The PDK used here is IHP SG13G2 with a modified .lib file: the timing, capacitance and power values were changed, while the .lef, .gds and wire RC files are unchanged. All results below are for the modified .lib, and differ from what the original PDK gives.

--- src/rtl/anabellek_hakem.sv ---
// anabellek_hakem: round-robin arbiter sharing one main-memory line port
// between the instruction cache (port 0) and the data cache (port 1).
//
// Ports:
//   clk_i, rst_ni               clock, async active-low reset
//   pX_istek_*                  line request from cache X (addr/data/valid/write)
//   pX_istek_hazir_o            request accepted this cycle (combinational)
//   pX_yanit_*                  read response to cache X (data/valid/ready)
//   anabellek_istek_*           registered request towards memory
//   anabellek_yanit_*           read response from memory
module anabellek_hakem #(
  parameter int unsigned ADRES_BIT = 32,
  parameter int unsigned VERI_BIT  = 256
) (
  input  logic                 clk_i,
  input  logic                 rst_ni,
  input  logic [ADRES_BIT-1:0] p0_istek_adres_i,
  input  logic [VERI_BIT-1:0]  p0_istek_veri_i,
  input  logic                 p0_istek_gecerli_i,
  input  logic                 p0_istek_yaz_gecerli_i,
  output logic                 p0_istek_hazir_o,
  output logic [VERI_BIT-1:0]  p0_yanit_veri_o,
  output logic                 p0_yanit_gecerli_o,
  input  logic                 p0_yanit_hazir_i,
  input  logic [ADRES_BIT-1:0] p1_istek_adres_i,
  input  logic [VERI_BIT-1:0]  p1_istek_veri_i,
  input  logic                 p1_istek_gecerli_i,
  input  logic                 p1_istek_yaz_gecerli_i,
  output logic                 p1_istek_hazir_o,
  output logic [VERI_BIT-1:0]  p1_yanit_veri_o,
  output logic                 p1_yanit_gecerli_o,
  input  logic                 p1_yanit_hazir_i,
  output logic [ADRES_BIT-1:0] anabellek_istek_adres_o,
  output logic [VERI_BIT-1:0]  anabellek_istek_veri_o,
  output logic                 anabellek_istek_gecerli_o,
  output logic                 anabellek_istek_yaz_gecerli_o,
  input  logic                 anabellek_istek_hazir_i,
  input  logic [VERI_BIT-1:0]  anabellek_yanit_veri_i,
  input  logic                 anabellek_yanit_gecerli_i,
  output logic                 anabellek_yanit_hazir_o
);

  typedef enum logic [1:0] {
    BOSTA,
    ISTEK,
    YANIT
  } durum_t;

  durum_t               durum;
  durum_t               durum_n;
  logic                 sahip;
  logic                 son_sahip;
  logic [ADRES_BIT-1:0] adres_r;
  logic [VERI_BIT-1:0]  veri_r;
  logic                 yaz_r;

  logic kazanan;
  logic istek_var;
  logic kabul;
  logic sahip_hazir;
  logic yanit_aktif;
  logic el_sikisma;

  assign istek_var = p0_istek_gecerli_i | p1_istek_gecerli_i;

  // On a tie the port that did not win last time is granted.
  always_comb begin
    kazanan = 1'b0;
    unique case (1'b1)
      (p0_istek_gecerli_i & p1_istek_gecerli_i):
        kazanan = ~son_sahip;
      (p1_istek_gecerli_i & ~p0_istek_gecerli_i):
        kazanan = 1'b1;
      default:
        kazanan = 1'b0;
    endcase
  end

  // rst_ni gates acceptance so every output is 0 while reset is held.
  assign kabul = rst_ni & (durum == BOSTA) & istek_var;

  assign p0_istek_hazir_o = kabul & ~kazanan;
  assign p1_istek_hazir_o = kabul & kazanan;

  assign yanit_aktif = (durum == YANIT);
  assign sahip_hazir = sahip ? p1_yanit_hazir_i
                             : p0_yanit_hazir_i;
  assign el_sikisma  = anabellek_yanit_gecerli_i
                     & sahip_hazir;

  always_comb begin
    durum_n = durum;
    unique case (durum)
      BOSTA: begin
        if (istek_var) durum_n = ISTEK;
      end
      ISTEK: begin
        if (anabellek_istek_hazir_i)
          durum_n = yaz_r ? BOSTA : YANIT;
      end
      YANIT: begin
        if (el_sikisma) durum_n = BOSTA;
      end
      default: durum_n = BOSTA;
    endcase
  end

  always_ff @(posedge clk_i or negedge rst_ni) begin
    if (!rst_ni) begin
      durum     <= BOSTA;
      sahip     <= 1'b0;
      son_sahip <= 1'b1;
      adres_r   <= '0;
      veri_r    <= '0;
      yaz_r     <= 1'b0;
    end else begin
      durum <= durum_n;
      if (kabul) begin
        sahip     <= kazanan;
        son_sahip <= kazanan;
        adres_r   <= kazanan ? p1_istek_adres_i
                             : p0_istek_adres_i;
        veri_r    <= kazanan ? p1_istek_veri_i
                             : p0_istek_veri_i;
        yaz_r     <= kazanan ? p1_istek_yaz_gecerli_i
                             : p0_istek_yaz_gecerli_i;
      end
    end
  end

  assign anabellek_istek_gecerli_o     = (durum == ISTEK);
  assign anabellek_istek_adres_o       = adres_r;
  assign anabellek_istek_veri_o        = veri_r;
  assign anabellek_istek_yaz_gecerli_o = yaz_r
                                       & (durum == ISTEK);

  // Memory responses outside YANIT are neither accepted nor forwarded.
  assign anabellek_yanit_hazir_o = yanit_aktif & sahip_hazir;

  assign p0_yanit_gecerli_o = yanit_aktif & ~sahip
                            & anabellek_yanit_gecerli_i;
  assign p1_yanit_gecerli_o = yanit_aktif & sahip
                            & anabellek_yanit_gecerli_i;

  // Data goes to both ports; only the owner sees valid.
  assign p0_yanit_veri_o = yanit_aktif ? anabellek_yanit_veri_i
                                       : '0;
  assign p1_yanit_veri_o = yanit_aktif ? anabellek_yanit_veri_i
                                       : '0;

endmodule
--- config.mk ---
export PLATFORM = ihp-sg13g2
export DESIGN_NAME = anabellek_hakem
export DESIGN_NICKNAME = d
export VERILOG_FILES = /design/src/rtl/anabellek_hakem.sv
export SDC_FILE = /design/constraint.sdc
export NUM_CORES = 1
export LEC_CHECK = 0
export BUFFER_PORTS_ARGS = -buffer_cell sg13g2_buf_2
export CELL_PAD_IN_SITES_DETAIL_PLACEMENT = 0
export CELL_PAD_IN_SITES_GLOBAL_PLACEMENT = 2
export CORE_AREA = 18 18 543 546
export DETAILED_ROUTE_END_ITERATION = 10
export DIE_AREA = 0 0 561 564
export LIB_FILES = /design/modified/sg13g2_stdcell_typ_1p20V_25C.lib
export PLACE_DENSITY_LB_ADDON = 0.3
export RECOVER_POWER = 50
export REMOVE_ABC_BUFFERS = 1
export SLEW_MARGIN = 20
export SYNTH_ARGS = -nofsm -noshare
export SYNTH_HDL_FRONTEND = slang
export SYNTH_SLANG_ARGS = --single-unit
--- constraint.sdc ---
create_clock -name clk_i -period 0.9 [get_ports clk_i]
set_clock_uncertainty 0.1 [all_clocks]
set_input_delay 0.045 -clock clk_i [delete_from_list [all_inputs] [get_ports clk_i]]
set_output_delay 0.045 -clock clk_i [all_outputs]
set_load 0.005 [all_outputs]
--- ihp-sg13g2_excerpts/config.mk ---
# From ihp-sg13g2/config.mk (excerpt)
# The design's config.mk overrides what is set with ?=.
export DONT_USE_CELLS += \
sg13g2_lgcp_1 \
sg13g2_sighold \
sg13g2_slgcp_1 \
sg13g2_dfrbp_2
export IO_PLACER_V ?= Metal2
export IO_PLACER_H ?= Metal3
export CORE_MARGIN ?= 17.5
export PLACE_DENSITY ?= 0.65
export MIN_ROUTING_LAYER    ?= Metal2
export MAX_ROUTING_LAYER    ?= Metal5
--- ihp-sg13g2_excerpts/tech.lef ---
# From ihp-sg13g2/lef/sg13g2_tech.lef (excerpt)
LAYER Metal2
  TYPE ROUTING ;
  DIRECTION VERTICAL ;
  PITCH 0.48 ;
  WIDTH 0.20 ;
END Metal2
LAYER Metal3
  TYPE ROUTING ;
  DIRECTION HORIZONTAL ;
  PITCH 0.42 ;
  WIDTH 0.20 ;
END Metal3
LAYER Metal4
  TYPE ROUTING ;
  DIRECTION VERTICAL ;
  PITCH 0.48 ;
  WIDTH 0.20 ;
END Metal4
LAYER Metal5
  TYPE ROUTING ;
  DIRECTION HORIZONTAL ;
  PITCH 0.42 ;
  WIDTH 0.20 ;
END Metal5
# From ihp-sg13g2/lef/sg13g2_stdcell.lef (excerpt)
SITE CoreSite
  CLASS CORE ;
  SIZE 0.48 BY 3.78 ;
END CoreSite
--- ihp-sg13g2_excerpts/setRC.tcl ---
# From ihp-sg13g2/setRC.tcl (excerpt)
# kohm/um and pF/um, for estimates until the routed wires are extracted.
set_layer_rc -layer Metal2 -resistance 2.53519E-03 -capacitance 1.69121E-04
set_layer_rc -layer Metal3 -resistance 1.54329E-03 -capacitance 1.82832E-04
set_layer_rc -layer Metal4 -resistance 6.31424E-04 -capacitance 1.66454E-04
set_layer_rc -layer Metal5 -resistance 6.84051E-04 -capacitance 8.57431E-05
set_wire_rc -signal -resistance 2.07259E-03 -capacitance 1.73072E-04
set_wire_rc -clock -resistance 2.48603E-03 -capacitance 1.44812E-04
--- ihp-sg13g2_excerpts/modified/cells.lib ---
/* Modified .lib (not the original IHP SG13G2 values) */
/* An excerpt, not the whole library; the values are the modified ones that the flow read. It holds,
   for a selection of cell families, the type with the most total area after synthesis (run 1). It
   also covers part of the worst setup path after synthesis (run 1). Delay tables are given for some
   arcs of that path, cut to the rows and columns near its slews and loads. Where several tables fit
   an arc's edges, the slowest sets its delay; tables that set no delay on this path are left out.
   The other tables are samples, cut to their first index points. Everything else is left out. */
/* /design/modified/sg13g2_stdcell_typ_1p20V_25C.lib (modified) */
library (sg13g2_stdcell_typ_1p20V_25C) {
  delay_model : table_lookup;
  capacitive_load_unit (1,pf);
  leakage_power_unit : "1pW";
  time_unit : "1ns";
  voltage_unit : "1V";
  input_threshold_pct_fall : 50;
  input_threshold_pct_rise : 50;
  nom_voltage : 1.2;
  output_threshold_pct_fall : 50;
  output_threshold_pct_rise : 50;
  slew_lower_threshold_pct_fall : 20;
  slew_lower_threshold_pct_rise : 20;
  slew_upper_threshold_pct_fall : 80;
  slew_upper_threshold_pct_rise : 80;
  power_lut_template (POWER_7x7ds1) {
    variable_1 : input_transition_time;
    variable_2 : total_output_net_capacitance;
  }
  lu_table_template (TIMING_DELAY_7x7ds1) {
    variable_1 : input_net_transition;
    variable_2 : total_output_net_capacitance;
  }
  power_lut_template (passive_POWER_7x1ds1) {
    variable_1 : input_transition_time;
  }
  cell (sg13g2_a22oi_1) {
    area : 10.8486;
    cell_leakage_power : 148.586;
    pin (Y) {
      direction : "output";
      function : "!((A1*A2)+(B1*B2))";
      timing () {
        related_pin : "B1";
        timing_sense : negative_unate;
        timing_type : combinational;
        when : "(A1 * !A2)";
        cell_fall (TIMING_DELAY_7x7ds1) {
          index_1 ("0.0186, 0.0966");
          index_2 ("0.001, 0.0234");
          values ( \
            "0.0420398, 0.1418", \
            "0.0696291, 0.181659" \
          );
        }
      }
      internal_power () {
        related_pin : "B2";
        rise_power (POWER_7x7ds1) {
          index_1 ("0.0186, 0.0966");
          index_2 ("0.001, 0.0234, 0.039");
          values ( \
            "0.00321135, 0.00351459, 0.00349995", \
            "0.00288272, 0.00323397, 0.00330895" \
          );
        }
      }
    }
    pin (A1) {
      direction : "input";
      capacitance : 0.0022346;
    }
    pin (A2) {
      direction : "input";
      capacitance : 0.0022289;
    }
    pin (B1) {
      direction : "input";
      capacitance : 0.00218727;
    }
    pin (B2) {
      direction : "input";
      capacitance : 0.00217108;
    }
  }
  cell (sg13g2_and2_1) {
    area : 9.072;
    cell_leakage_power : 126.601;
    pin (X) {
      direction : "output";
      function : "(A*B)";
    }
    pin (A) {
      direction : "input";
      capacitance : 0.00213575;
    }
    pin (B) {
      direction : "input";
      capacitance : 0.00213034;
    }
  }
  cell (sg13g2_and4_1) {
    area : 14.5152;
    pin (X) {
      direction : "output";
      function : "(A*B*C*D)";
      timing () {
        related_pin : "D";
        timing_sense : positive_unate;
        timing_type : combinational;
        cell_rise (TIMING_DELAY_7x7ds1) {
          index_1 ("0.0186, 0.0966");
          index_2 ("0.001, 0.0234, 0.039");
          values ( \
            "0.128495, 0.204714, 0.246599", \
            "0.154209, 0.23078, 0.272548" \
          );
        }
      }
    }
    pin (A) {
      direction : "input";
      capacitance : 0.00199061;
    }
    pin (B) {
      direction : "input";
      capacitance : 0.00209646;
    }
    pin (C) {
      direction : "input";
      capacitance : 0.0020926;
    }
    pin (D) {
      direction : "input";
      capacitance : 0.00209929;
    }
  }
  cell (sg13g2_buf_16) {
    area : 45.36;
    cell_leakage_power : 914.357;
    pin (X) {
      direction : "output";
      function : "A";
      timing () {
        related_pin : "A";
        timing_sense : positive_unate;
        timing_type : combinational;
        cell_rise (TIMING_DELAY_7x7ds1) {
          index_1 ("0.0186, 0.0966");
          index_2 ("0.001, 0.3744");
          values ( \
            "0.0492532, 0.114349", \
            "0.0823768, 0.148523" \
          );
        }
      }
    }
    pin (A) {
      direction : "input";
      capacitance : 0.0165384;
    }
  }
  cell (sg13g2_buf_8) {
    area : 23.5872;
    pin (X) {
      direction : "output";
      function : "A";
      timing () {
        related_pin : "A";
        timing_sense : positive_unate;
        timing_type : combinational;
        cell_rise (TIMING_DELAY_7x7ds1) {
          index_1 ("0.0186, 0.0966");
          index_2 ("0.001, 0.1872, 0.312");
          values ( \
            "0.049166, 0.113266, 0.151869", \
            "0.0824371, 0.147572, 0.186043" \
          );
        }
      }
    }
    pin (A) {
      direction : "input";
      capacitance : 0.00830881;
    }
  }
  cell (sg13g2_dfrbpq_1) {
    area : 48.9888;
    cell_leakage_power : 627.935;
    pin (Q) {
      direction : "output";
      function : "IQ";
      timing () {
        related_pin : "CLK";
        timing_sense : non_unate;
        timing_type : rising_edge;
        cell_rise (TIMING_DELAY_7x7ds1) {
          index_1 ("0.0186, 0.0966");
          index_2 ("0.001, 0.0234");
          values ( \
            "0.114108, 0.161736", \
            "0.141535, 0.189582" \
          );
        }
      }
    }
    pin (CLK) {
      direction : "input";
      capacitance : 0.00240962;
      internal_power () {
        rise_power (passive_POWER_7x1ds1) {
          index_1 ("0.0186, 0.0966");
          values ( \
            "0.00872697, 0.0084218" \
          );
        }
      }
    }
    pin (D) {
      direction : "input";
      capacitance : 0.00123507;
    }
    pin (RESET_B) {
      direction : "input";
      capacitance : 0.00442539;
    }
    ff (IQ,IQN) {
      clear : "RESET_B'";
      clocked_on : "CLK";
      next_state : "D";
    }
  }
  cell (sg13g2_inv_1) {
    area : 5.4432;
    cell_leakage_power : 49.1425;
    pin (Y) {
      direction : "output";
      function : "!(A)";
      timing () {
        related_pin : "A";
        timing_sense : negative_unate;
        timing_type : combinational;
        cell_rise (TIMING_DELAY_7x7ds1) {
          index_1 ("0.0186, 0.0966, 0.174");
          index_2 ("0.001, 0.0234");
          values ( \
            "0.0119275, 0.0492402", \
            "0.0231034, 0.0738798", \
            "0.0286864, 0.0933974" \
          );
        }
      }
    }
    pin (A) {
      direction : "input";
      capacitance : 0.00295347;
    }
  }
  cell (sg13g2_mux2_1) {
    area : 18.144;
    cell_leakage_power : 317.777;
    pin (X) {
      direction : "output";
      function : "(!S*A0)+(S*A1)";
      timing () {
        related_pin : "A0";
        timing_sense : positive_unate;
        timing_type : combinational;
        cell_rise (TIMING_DELAY_7x7ds1) {
          index_1 ("0.0186, 0.0966, 0.174");
          index_2 ("0.001, 0.0234");
          values ( \
            "0.0699862, 0.132546", \
            "0.101446, 0.1643", \
            "0.122854, 0.1865" \
          );
        }
      }
    }
    pin (A0) {
      direction : "input";
      capacitance : 0.00236347;
    }
    pin (A1) {
      direction : "input";
      capacitance : 0.00245192;
    }
    pin (S) {
      direction : "input";
      capacitance : 0.00429276;
    }
  }
  cell (sg13g2_nand2_1) {
    area : 7.2576;
    cell_leakage_power : 63.3716;
    pin (Y) {
      direction : "output";
      function : "!(A*B)";
      timing () {
        related_pin : "A";
        timing_sense : negative_unate;
        timing_type : combinational;
        cell_rise (TIMING_DELAY_7x7ds1) {
          index_1 ("0.0186, 0.0966, 0.174");
          index_2 ("0.001, 0.0234");
          values ( \
            "0.0213549, 0.0816487", \
            "0.0410833, 0.121742", \
            "0.0509285, 0.15351" \
          );
        }
      }
      internal_power () {
        related_pin : "B";
        rise_power (POWER_7x7ds1) {
          index_1 ("0.0186, 0.0966");
          index_2 ("0.001, 0.0234, 0.039");
          values ( \
            "0.00187979, 0.00202197, 0.00199818", \
            "0.00173278, 0.00189078, 0.00189579" \
          );
        }
      }
    }
    pin (A) {
      direction : "input";
      capacitance : 0.00268391;
    }
    pin (B) {
      direction : "input";
      capacitance : 0.00276965;
    }
  }
  cell (sg13g2_nand2b_1) {
    area : 9.072;
    pin (Y) {
      direction : "output";
      function : "!(!A_N*B)";
      timing () {
        related_pin : "A_N";
        timing_sense : positive_unate;
        timing_type : combinational;
        cell_rise (TIMING_DELAY_7x7ds1) {
          index_1 ("0.0186, 0.0966, 0.174");
          index_2 ("0.001, 0.0234, 0.039");
          values ( \
            "0.0489645, 0.110509, 0.151419", \
            "0.0803146, 0.142396, 0.183481", \
            "0.100086, 0.162736, 0.203756" \
          );
        }
      }
    }
    pin (A_N) {
      direction : "input";
      capacitance : 0.00208523;
    }
    pin (B) {
      direction : "input";
      capacitance : 0.00281359;
    }
  }
  cell (sg13g2_nor2b_1) {
    area : 9.072;
    cell_leakage_power : 170.638;
    pin (Y) {
      direction : "output";
      function : "!(A+!B_N)";
      timing () {
        related_pin : "A";
        timing_sense : negative_unate;
        timing_type : combinational;
        cell_rise (TIMING_DELAY_7x7ds1) {
          index_1 ("0.0186, 0.0966");
          index_2 ("0.001, 0.0234");
          values ( \
            "0.0215464, 0.102534", \
            "0.035535, 0.12405" \
          );
        }
      }
    }
    pin (A) {
      direction : "input";
      capacitance : 0.00216338;
    }
    pin (B_N) {
      direction : "input";
      capacitance : 0.00167679;
    }
  }
  cell (sg13g2_or2_1) {
    area : 9.072;
    cell_leakage_power : 127.533;
    pin (X) {
      direction : "output";
      function : "(A+B)";
      timing () {
        related_pin : "A";
        timing_sense : positive_unate;
        timing_type : combinational;
        cell_rise (TIMING_DELAY_7x7ds1) {
          index_1 ("0.0186, 0.0966");
          index_2 ("0.001, 0.0234");
          values ( \
            "0.0479117, 0.10399", \
            "0.0795008, 0.136024" \
          );
        }
      }
    }
    pin (A) {
      direction : "input";
      capacitance : 0.0021725;
    }
    pin (B) {
      direction : "input";
      capacitance : 0.00202147;
    }
  }
}
The following results are with the modified .lib, not the original.
== The excerpt's cells in the synthesized netlist (run 1) ==
{| class="wikitable"
|+ Instances and area
! cell !! number !! total area (µm²)
|-
| dfrbpq_1 || 293 || 14353.7
|-
| nand2_1 || 581 || 4216.7
|-
| a22oi_1 || 290 || 3146.1
|-
| buf_16 || 64 || 2903.0
|-
| and2_1 || 259 || 2349.6
|-
| buf_8 || 5 || 117.9
|-
| and4_1 || 2 || 29.0
|-
| nor2b_1 || 3 || 27.2
|-
| mux2_1 || 1 || 18.1
|-
| nand2b_1 || 1 || 9.1
|-
| or2_1 || 1 || 9.1
|-
| inv_1 || 1 || 5.4
|-
| types not in the excerpt (9) || 323 || 2485.7
|-
| all cells || 1824 || 29670.8
|}

== Cell delays on the worst setup path before layout (run 1) ==
OpenSTA, ideal clock, no wires.

* Path type: register -> register
* Launch clock arrival: 0.0000 ns

{| class="wikitable"
|+ Arcs
! cell !! timing arc !! edge in and out !! input slew (ns) !! output load (pF) !! cell delay (ns) !! arrival at the output (ns)
|-
| dfrbpq_1 || CLK->Q || rise->rise || 0.0000 || 0.0068 || 0.1198 || 0.1198
|-
| nand2b_1 || A_N->Y || rise->rise || 0.0287 || 0.0021 || 0.0562 || 0.1760
|-
| and4_1 || D->X || rise->rise || 0.0206 || 0.0084 || 0.1545 || 0.3305
|-
| buf_8 || A->X || rise->rise || 0.0548 || 0.0504 || 0.0817 || 0.4123
|-
| buf_16 || A->X || rise->rise || 0.0349 || 0.1682 || 0.0854 || 0.4977
|-
| buf_16 || A->X || rise->rise || 0.0490 || 0.0252 || 0.0664 || 0.5641
|-
| a22oi_1 || B1->Y || rise->fall || 0.0191 || 0.0026 || 0.0496 || 0.6136
|-
| nand2_1 || A->Y || fall->rise || 0.0451 || 0.0012 || 0.0288 || 0.6424
|}

* Arrival: 0.6424 ns
* Data required time: 0.7156 ns
* Slack: 0.0732 ns

The following results are with the modified .lib, not the original.
==> metrics.yaml, run 1 <==
status: "complete, but fails checks"
violations: "negative setup slack"
total_power_mw: 69.1
die-area_um2: 316000
use_metal3: 0.135
grt_pass1_vias: 24100
postSynthRegisterBits: 293
clk_latency_ns: 0.26
start_util: 0.108
row_count: 139
design.core.area_um2: 276000
drive_gt1_frac: 0.501
syn_to_final_growth_pct: 107
ir_worst_vdd_uv: 33200
htree_num_levels: 3
gr-usage-metal4: 0.0184
hpwlAfterDp_um: 224000
end_kind: "output pin"
r2r_cells: 10
finalInstanceArea_um2: 61600
metal3_length_um: 96700
metal2_length_um: 136000
postRouteAntennaNets: 0
cts.sinks: 293
remaining_drc_errors: 0
yosys_warnings: 1
grt_pass1_wl_um: 306000
dr.pass1.iters: 5
antenna_found_initial: 24
cts_tree: "done"
final-max-slew-violation-count: 0
finalSetupViolations: 950
gr-usage-metal2: 0.247
tapCellCount: 0
crit_fanout: 8
hold_viol: 0
netlist_area_um2: 29700
via_per_inst: 5.70
wl_metal4_um: 16900
finalWorstPathRequiredPeriod_ns: 1.24
grt_max_degree: 9
die_w_um: 561
rsz0062_at_grt: "true"
wl_per_cell_um: 59.9
ys_types: 21
cts_made_buffers: 46
worstMarginPinSlew_ns: 0.280
min_path_cells: 5
worstSetupPathType: "flop to output pin"
fmax_mhz: 804
gp_congestion: 0.776
cts-root-buf: "buf_16"
ioPinCount: 1649
fin_crit_sh: 1.38
drt-total-wl_um: 250000
clk_pin_slew_worst_paths_ns: 0.02
routed-via-count: 23900
grt-ovfl-total: 0
post_synth.cell_area_avg_um2: 16.3
drv_cap: 0
slew_headroom: 0.888
track_usage: 0.0971
drv_fanout: 0
synthCells: 1824
startpoint_type: "flop"
grt_busiest_layer: "Metal2"
critPathRequiredTime_ns: 0.75
max-clock-path-buffers: 3
io_buffers: 1648
drt_iter0_markers: 2096
seq_area_frac_synth: 0.484
min_path_type: "input port to flop"
cp.arrival_ns: 1.10
die_y_um: 564
post_dp_cell_area_um2: 44600
power_density_nw_per_um2: 1120
setup_slack_ns: -0.344
p_leak_nw: 16300
nNetsFinal: 5005
[per-layer routing]
metal / vias to the layer above / part of all wire
Metal2: 12100 / 0.54
Metal1: 10800 / -
Metal3: 939 / 0.39
Metal4: 56 / 0.068
Metal5: - / 0.0020
[cells in the mapped netlist]
master      n  share of area
and3_1      1        0.00043
or2_1       1        0.00031
nand3_1     1        0.00031
and2_1    259          0.079
nand2b_1    1        0.00031
nor2_1      2        0.00049
dfrbpq_1  293           0.48
mux2_1      1        0.00061
a21o_1      2        0.00086
and4_1      2        0.00098
nor2_2      1        0.00037
buf_8       5         0.0040
buf_2      49          0.015
buf_1     262          0.064
nand2_1   581           0.14
buf_16     64          0.098
nor3_1      1        0.00031
a22oi_1   290           0.11
buf_4       4         0.0020
nor2b_1     3        0.00092
inv_1       1        0.00018
[repair_timing]
| item | 4_1_cts | 5_1_grt |
|---|---|---|
| setup endpoints to repair | 810 | 810 |
| setup buffers | 22 | 19 |
| resized for setup | 499 | 141 |
| hold buffers | 583 | 1 |
| pin swaps | 156 | 30 |
| hold endpoints to repair | 292 | 2 |
[flip-flops by register name, indices dropped and copies added (netlist names)]
signal,flops
anabellek_istek_veri_o,256
durum,2
son_sahip,1
yaz_r,1
anabellek_istek_adres_o,32
sahip,1
[through the flow]
stage	worst slack, ns	util	std cells	setup TNS [ns]	hold slack [ns]
finish	-0.344	0.223	4183	-207.10	0.0171
global route	-0.499	0.223	4182	-338.22	-0.00907
CTS	-0.465	0.219	4153	-294.07	-0.0511
detailed placement	-0.433	0.162	3499	-180.74	0.109
global placement	-0.391	0.162	3495	-177.97	0.108
floorplan	-4.42	-	1440	-2128.78	0.0158
[power breakdown]
part	internal (mW)	total, mW	switching [mW]
logic	18.4	32.0	13.6
clock network	10.3	14.6	4.33
registers	20.5	22.4	1.90
[path summary, 6_finish.rpt]
kind                            slack [ns]                        start                           to
min in group asynchronous             0.20                       rst_ni  anabellek_istek_veri_o[208]
worst max-delay path                 -0.34                     durum[1]          p1_yanit_veri_o[29]
worst min register to register        0.11  anabellek_istek_veri_o[216]  anabellek_istek_veri_o[216]
worst max register to register       -0.34                     durum[1]   anabellek_istek_veri_o[92]
worst min-delay path                  0.02             p1_yanit_hazir_i                     durum[1]
max in group asynchronous            -0.19                       rst_ni  anabellek_istek_veri_o[186]
[cell families (layout without fill, tap and decap cells)]
kind of cell           after synthesis  in the layout  share of synthesized area
and+or+nand+nor                    853            853                      0.226
buffers and inverters              385           2728                      0.183
DFF                                293            293                      0.484
AOI/OAI and AO/OA                  292            292                      0.107
muxes                                1              1                   0.000612
other                                0             16                          0
[worst max-delay path, stage by stage, from the launching register on]
cell	delay, ns
dfrbpq_1	0.13
buf_2	0.07
nor2b_2	0.10
buf_8	0.11
buf_8	0.08
buf_8	0.06
and2_2	0.15
buf_8	0.09
buf_8	0.06
[cell type report]
cell class	instances	area [um2]
Sequential cell	293	14400
Timing Repair Buffer	2675	34600
Clock buffer	52	2250
Fill cell	19500	214000
Antenna cell	16	87.1
Inverter	1	5.44
Multi-Input combinational cell	1146	10300
[layout by cell type (no fill, tap or decap), drive strengths merged]
| cell type | instances |
|---|---|
| a21o | 2 |
| a22oi | 290 |
| and2 | 259 |
| and3 | 1 |
| and4 | 2 |
| antennanp | 16 |
| buf | 2143 |
| dfrbpq | 293 |
| dlygate4sd3 | 584 |
| inv | 1 |
| mux2 | 1 |
| nand2 | 581 |
| nand2b | 1 |
| nand3 | 1 |
| nor2 | 3 |
| nor2b | 3 |
| nor3 | 1 |
| or2 | 1 |
No activity file was read; power rests on OpenSTA's default activity.
==> run 2: changes to the inputs <==
--- a/config.mk
+++ b/config.mk
@@ -5,15 +5,14 @@
 export SDC_FILE = /design/constraint.sdc
 export NUM_CORES = 1
 export LEC_CHECK = 0
-export BUFFER_PORTS_ARGS = -buffer_cell sg13g2_buf_2
 export CELL_PAD_IN_SITES_DETAIL_PLACEMENT = 0
 export CELL_PAD_IN_SITES_GLOBAL_PLACEMENT = 2
-export CORE_AREA = 18 18 543 546
+export CORE_AREA = 18 18 553 556
 export DETAILED_ROUTE_END_ITERATION = 10
-export DIE_AREA = 0 0 561 564
+export DIE_AREA = 0 0 571 574
+export DONT_BUFFER_PORTS = 1
 export LIB_FILES = /design/modified/sg13g2_stdcell_typ_1p20V_25C.lib
 export PLACE_DENSITY_LB_ADDON = 0.3
-export RECOVER_POWER = 50
 export REMOVE_ABC_BUFFERS = 1
 export SLEW_MARGIN = 20
 export SYNTH_ARGS = -nofsm -noshare
The following results are with the modified .lib, not the original.
==> metrics.yaml, run 2 (synthesis results as in run 1) <==
cts.sinks: 293  # unchanged
fin_crit_sh: 1.40  # +0.0213
syn_to_final_growth_pct: 81.9
gp_congestion: 0.908  # +17%
crit_fanout: 7  # -1
grt_max_degree: 157  # +148
r2r_slack_ns: -0.34  # about the same
setup_slack_ns: -0.363  # -0.0192 ns
cts-root-buf: "buf_16"
routed-via-count: 19700  # -17%
max-clock-path-buffers: 3  # unchanged
end_kind: "output pin"
dr.pass1.iters: 4  # -1
cts_tree: "done"
power_density_nw_per_um2: 1220  # +8.4%
slew_headroom: 0.815  # -0.0731
tapCellCount: 0  # unchanged
drive_gt1_frac: 0.273  # -0.228
io_buffers: 0  # -100%
grt-ovfl-total: 0  # unchanged
finalSetupViolations: 834  # -12%
die_y_um: 574  # +1.8%
largest_reg_flops: 256  # unchanged
status: "complete, but fails checks"
antenna_found_initial: 43  # +79%
r2r-start: "son_sahip"
postRouteAntennaNets: 0  # unchanged
die_w_um: 571  # +1.8%
p_leak_nw: 17900  # +9.6%
drv_cap: 0  # unchanged
clk_latency_ns: 0.29  # +0.03 ns
r2r_cells: 11  # +1
grt_pass1_vias: 17500  # -28%
ir_worst_vdd_uv: 79600  # +140%
wl_per_cell_um: 82.2  # +37%
worstMarginPinSlew_ns: 0.464  # +0.183 ns
holdWs_ns: -0.167  # -0.185 ns
utilization: 0.188  # -0.0351
via_per_inst: 6.80  # +19%
rsz0062_at_grt: "true"
violations: "negative hold slack, max-fanout violations, negative setup slack"
total_power_mw: 65.7  # -4.9%
critPathRequiredTime_ns: 0.75  # about the same
row_count: 142  # +2.2%
nNetsFinal: 3710  # -26%
worstSetupPathType: "flop to output pin"
cp.arrival_ns: 1.12  # +0.02 ns
die-area_um2: 328000  # +3.6%
cts_made_buffers: 46  # unchanged
reg2reg_to: "anabellek_istek_veri_o[228]"
fmax_mhz: 792  # -1.5%
final-max-slew-violation-count: 0  # unchanged
start_util: 0.103  # -0.00426
tns_ns: -195.92  # +11.18 ns
drt-total-wl_um: 238000  # -5.0%
clk_pin_slew_worst_paths_ns: 0.02  # about the same
final_cell_mix: "dlygate4sd3_1 (693), nand2_1 (458), buf_8 (377)"
drt_iter0_markers: 1727  # -18%
track_usage: 0.0863  # -0.0108
drv_fanout: 1  # +1
ioPinCount: 1649  # unchanged
hpwlAfterDp_um: 204000  # -9.0%
finalWorstPathRequiredPeriod_ns: 1.26  # +0.0192 ns
final_common_cell: "dlygate4sd3_1"
design.core.area_um2: 287000  # +4.1%
hold_viol: 71  # +71
htree_num_levels: 3  # unchanged
grt_pass1_wl_um: 273000  # -11%
remaining_drc_errors: 0  # unchanged
startpoint_type: "flop"
startpoint: "durum[1]"
min_path_type: "input port to asynchronous set/reset pin"
[run 2: critical path, cell delays in order, from the launching register on]
cell and delay, ns:
dfrbpq_1 0.13, buf_2 0.06, nor2b_2 0.10, buf_8 0.11, buf_8 0.08, buf_2 0.08
and2_2 0.14, buf_2 0.09, buf_8 0.07
[run 2: where the power goes]
part / switching [mW] / internal (mW)
registers: 4.85 / 20.5
logic: 9.86 / 15.7
clock network: 4.40 / 10.3
[run 2: stage by stage]
stage          area (um2)  instances  setup WS (ns)
2_1_floorplan       24300       1440          -4.42
3_3_place_gp        34700       2057         -0.916
3_5_place_dp        34700       2061          -1.06
4_1_cts             47700       2578         -0.457
5_1_grt             54000       2889         -0.866
6_report            54000       2894         -0.363
[run 2: final cells by class]
cell class	instances	area, um2
clock buffer	50	2230
antenna	23	125
sequential	293	14400
multi-input combinational	1146	10400
timing repair buffer	1380	26900
fill	20100	233000
inverter	1	5.44
clock inverter	1	7.26
[run 2: repair_timing]
item                       in CTS  in global routing
gates resized for setup       381                217
hold endpoints to repair      317                213
setup buffers                  47                 41
hold buffers                  430                263
pin swaps                     257                 80
setup endpoints to repair     942                996
[run 2: worst max-delay path by stage]
stage / end / slack [ns] / cells past startpoint
CTS: p1_yanit_veri_o[146] / -0.46 / 8
detailed placement: anabellek_istek_veri_o[164] / -1.06 / 11
global placement: anabellek_istek_veri_o[135] / -0.92 / 10
floorplan: sahip / -4.42 / 3
global route: anabellek_istek_veri_o[181] / -0.87 / 11
finish: p0_yanit_veri_o[51] / -0.36 / 8
[run 2: layer usage]
layer	wire, um	track usage	share of wire	vias to the layer above
Metal3	89900	0.118	0.38	1171
Metal1	-	-	-	8186
Metal2	126000	0.213	0.53	10200
Metal4	21600	0.0247	0.091	82
Metal5	791	0.000838	0.0033	-
==> run 3: changes to the inputs <==
--- a/config.mk
+++ b/config.mk
@@ -13,7 +13,9 @@
 export DONT_BUFFER_PORTS = 1
 export LIB_FILES = /design/modified/sg13g2_stdcell_typ_1p20V_25C.lib
 export PLACE_DENSITY_LB_ADDON = 0.3
+export RECOVER_POWER = 100
 export REMOVE_ABC_BUFFERS = 1
+export SETUP_SLACK_MARGIN = 0.3
 export SLEW_MARGIN = 20
 export SYNTH_ARGS = -nofsm -noshare
 export SYNTH_HDL_FRONTEND = slang
The following results are with the modified .lib, not the original.
==> metrics.yaml, run 3 (synthesis results as in run 1) <==
drv_cap: 0  # unchanged
cp_cell_sequence: "buf_16 > buf_16 > buf_16 > and4_2 > buf_8 > buf_16 > buf_16 > buf_16 > a22oi_1 > buf_4 > nand2_2"
die_y_um: 574  # unchanged
wl_per_cell_um: 83.1  # +1.1%
cp.depth: 11  # +3
slew_headroom: 0.825  # +0.00945
grt_max_degree: 157  # unchanged
seqPwrFrac: 0.385  # -0.002
fmax_mhz: 775  # -2.1%
io_buffers: 0  # unchanged
p_comb_frac: 0.391  # about the same
nFillCells: 20100  # +0.11%
finalInstanceArea_um2: 53500  # -0.98%
dp_worst_setup_slack_ns: -1.06  # unchanged
violations: "negative hold slack, negative setup slack"
switching_share: 0.288  # -0.00334
r2r_cells: 9  # -2
largest_reg_flops: 256  # unchanged
rsz0062_at_grt: "true"
power.internal_mw: 46.7  # +0.30%
max-clock-path-buffers: 3  # unchanged
grt-ovfl-total: 0  # unchanged
cts.sinks: 293  # unchanged
dr.pass1.iters: 5  # +1
gp_congestion: 0.908  # unchanged
min_path_type: "input port to asynchronous set/reset pin"
worstMarginPinSlew_ns: 0.440  # -0.0237 ns
die_w_um: 571  # unchanged
ir_worst_vdd_uv: 34000  # -57%
drt-total-wl_um: 236000  # -0.73%
hpwlAfterDp_um: 204000  # unchanged
drt_iter0_markers: 1654  # -4.2%
p_clk_frac: 0.224  # about the same
start_util: 0.103  # unchanged
cts-root-buf: "buf_16"
via_per_inst: 6.86  # +0.77%
hold_viol: 84  # +18%
cp_slowest_stage_delay_ns: 0.24  # +0.10 ns
p_leak_nw: 17900  # +0.25%
htree_num_levels: 3  # unchanged
clk_latency_ns: 0.29  # about the same
utilization: 0.186  # -0.00185
fin_crit_sh: 1.43  # +0.0294
row_count: 142  # unchanged
power_density_nw_per_um2: 1230  # +0.82%
path_common_cell: "buf_16"
finalSetupViolations: 842  # +0.96%
metal2_length_um: 125000  # -0.80%
track_usage: 0.0866  # +0.000329
startpoint_type: "input port"
tapCellCount: 0  # unchanged
final_common_cell: "dlygate4sd3_1"
metal3_length_um: 89200  # -0.87%
cpLargestDelayFamily: "buffers and inverters"
finalWorstPathRequiredPeriod_ns: 1.29  # +0.0264 ns
routed-via-count: 19500  # -1.0%
status: "complete, but fails checks"
final-max-slew-violation-count: 0  # unchanged
clk_pin_slew_worst_paths_ns: 0.02  # about the same
holdWs_ns: -0.183  # -0.0161 ns
critPathRequiredTime_ns: 1.00  # +0.25 ns
nNetsFinal: 3666  # -1.2%
grt_pass1_wl_um: 274000  # +0.61%
final_cell_mix: "dlygate4sd3_1 (613), nand2_1 (519), buf_8 (390)"
ioPinCount: 1649  # unchanged
post_dp_cell_area_um2: 34700  # unchanged
postRouteAntennaNets: 0  # unchanged
cts_tree: "done"
antenna_found_initial: 35  # -19%
end_kind: "flop"
drv_fanout: 0  # -1
r2r_slack_ns: -0.38  # -0.04 ns
worstSetupPathType: "input port to flop"
grt_pass1_vias: 17600  # +1.1%
cp.arrival_ns: 1.39  # +0.27 ns
design.core.area_um2: 287000  # unchanged
p_sw_mw: 18.9  # -1.3%
syn_to_final_growth_pct: 80.2
cp_slowest_cell: "a22oi_1"
critical_path_buf_inv_count: 8  # +2
crit_fanout: 156  # +149
remaining_drc_errors: 0  # unchanged
die-area_um2: 328000  # unchanged
setup_slack_ns: -0.390  # -0.0264 ns
cts_made_buffers: 46  # unchanged
drive_gt1_frac: 0.274  # +0.000713
wl_metal4_um: 21700  # +0.38%
run 3: changes by cell type in the layout (fill, tap and decap cells not counted), sizes merged:
cell         previous run  this run
antennanp              23        16
buf                   737       773
dlygate4sd3           693       613
run 3: final timing paths:
| kind | endpoint | start |
|---|---|---|
| worst max register to register | anabellek_istek_veri_o[135] | son_sahip |
| max in group asynchronous | anabellek_istek_veri_o[147] | rst_ni |
| worst min-delay path | anabellek_istek_veri_o[233] | rst_ni |
| worst min register to register | anabellek_istek_veri_o[125] | anabellek_istek_veri_o[125] |
| worst max-delay path | anabellek_istek_veri_o[135] | rst_ni |
| min in group clk_i | anabellek_istek_veri_o[170] | p1_istek_gecerli_i |
run 3: what timing repair did:
item | CTS | global route
setup endpoints to repair | 1277 | 1300
setup buffers | 56 | 42
hold endpoints to repair | 317 | 217
gates resized for setup | 408 | 168
hold buffers | 434 | 179
pin swaps | 274 | 114
run 3: area by class of cell:
type,count,area [um2],share of cell area
clock buffer,50,2230,0.0417
antenna,16,87.1,0.00163
timing repair buffer,1336,26600,0.497
multi-input combinational,1146,10200,0.191
inverter,1,5.44,0.000102
sequential,293,14400,0.268
clock inverter,1,7.26,0.000136
run 3: per-layer routing:
| metal | part of all wire | GRT usage |
|---|---|---|
| Metal2 | 0.53 | 0.214 |
| Metal4 | 0.092 | 0.0247 |
| Metal3 | 0.38 | 0.119 |
| Metal5 | 0.0032 | 0.000685 |
run 3: stage by stage:
| stage | TNS (ns) | total power [mW] | cells |
|---|---|---|---|
| 2_1_floorplan | -2128.78 | 28.3 | 1440 |
| 3_3_place_gp | -355.62 | 43.4 | 2057 |
| 3_5_place_dp | -394.51 | 43.3 | 2061 |
| 4_1_cts | -268.16 | 63.4 | 2602 |
| 5_1_grt | -562.79 | 68.5 | 2840 |
| 6_report | -213.68 | 65.6 | 2843 |
run 3: power groups by stage:
| stage | registers [mW] | logic (mW) | clock network, mW |
|---|---|---|---|
| floorplan | 22.2 | 6.05 | 0 |
| global placement | 25.6 | 17.8 | 0 |
| detailed placement | 25.5 | 17.8 | 0 |
| CTS | 25.5 | 23.0 | 14.9 |
| global route | 25.9 | 27.1 | 15.5 |
| finish | 25.2 | 25.6 | 14.7 |
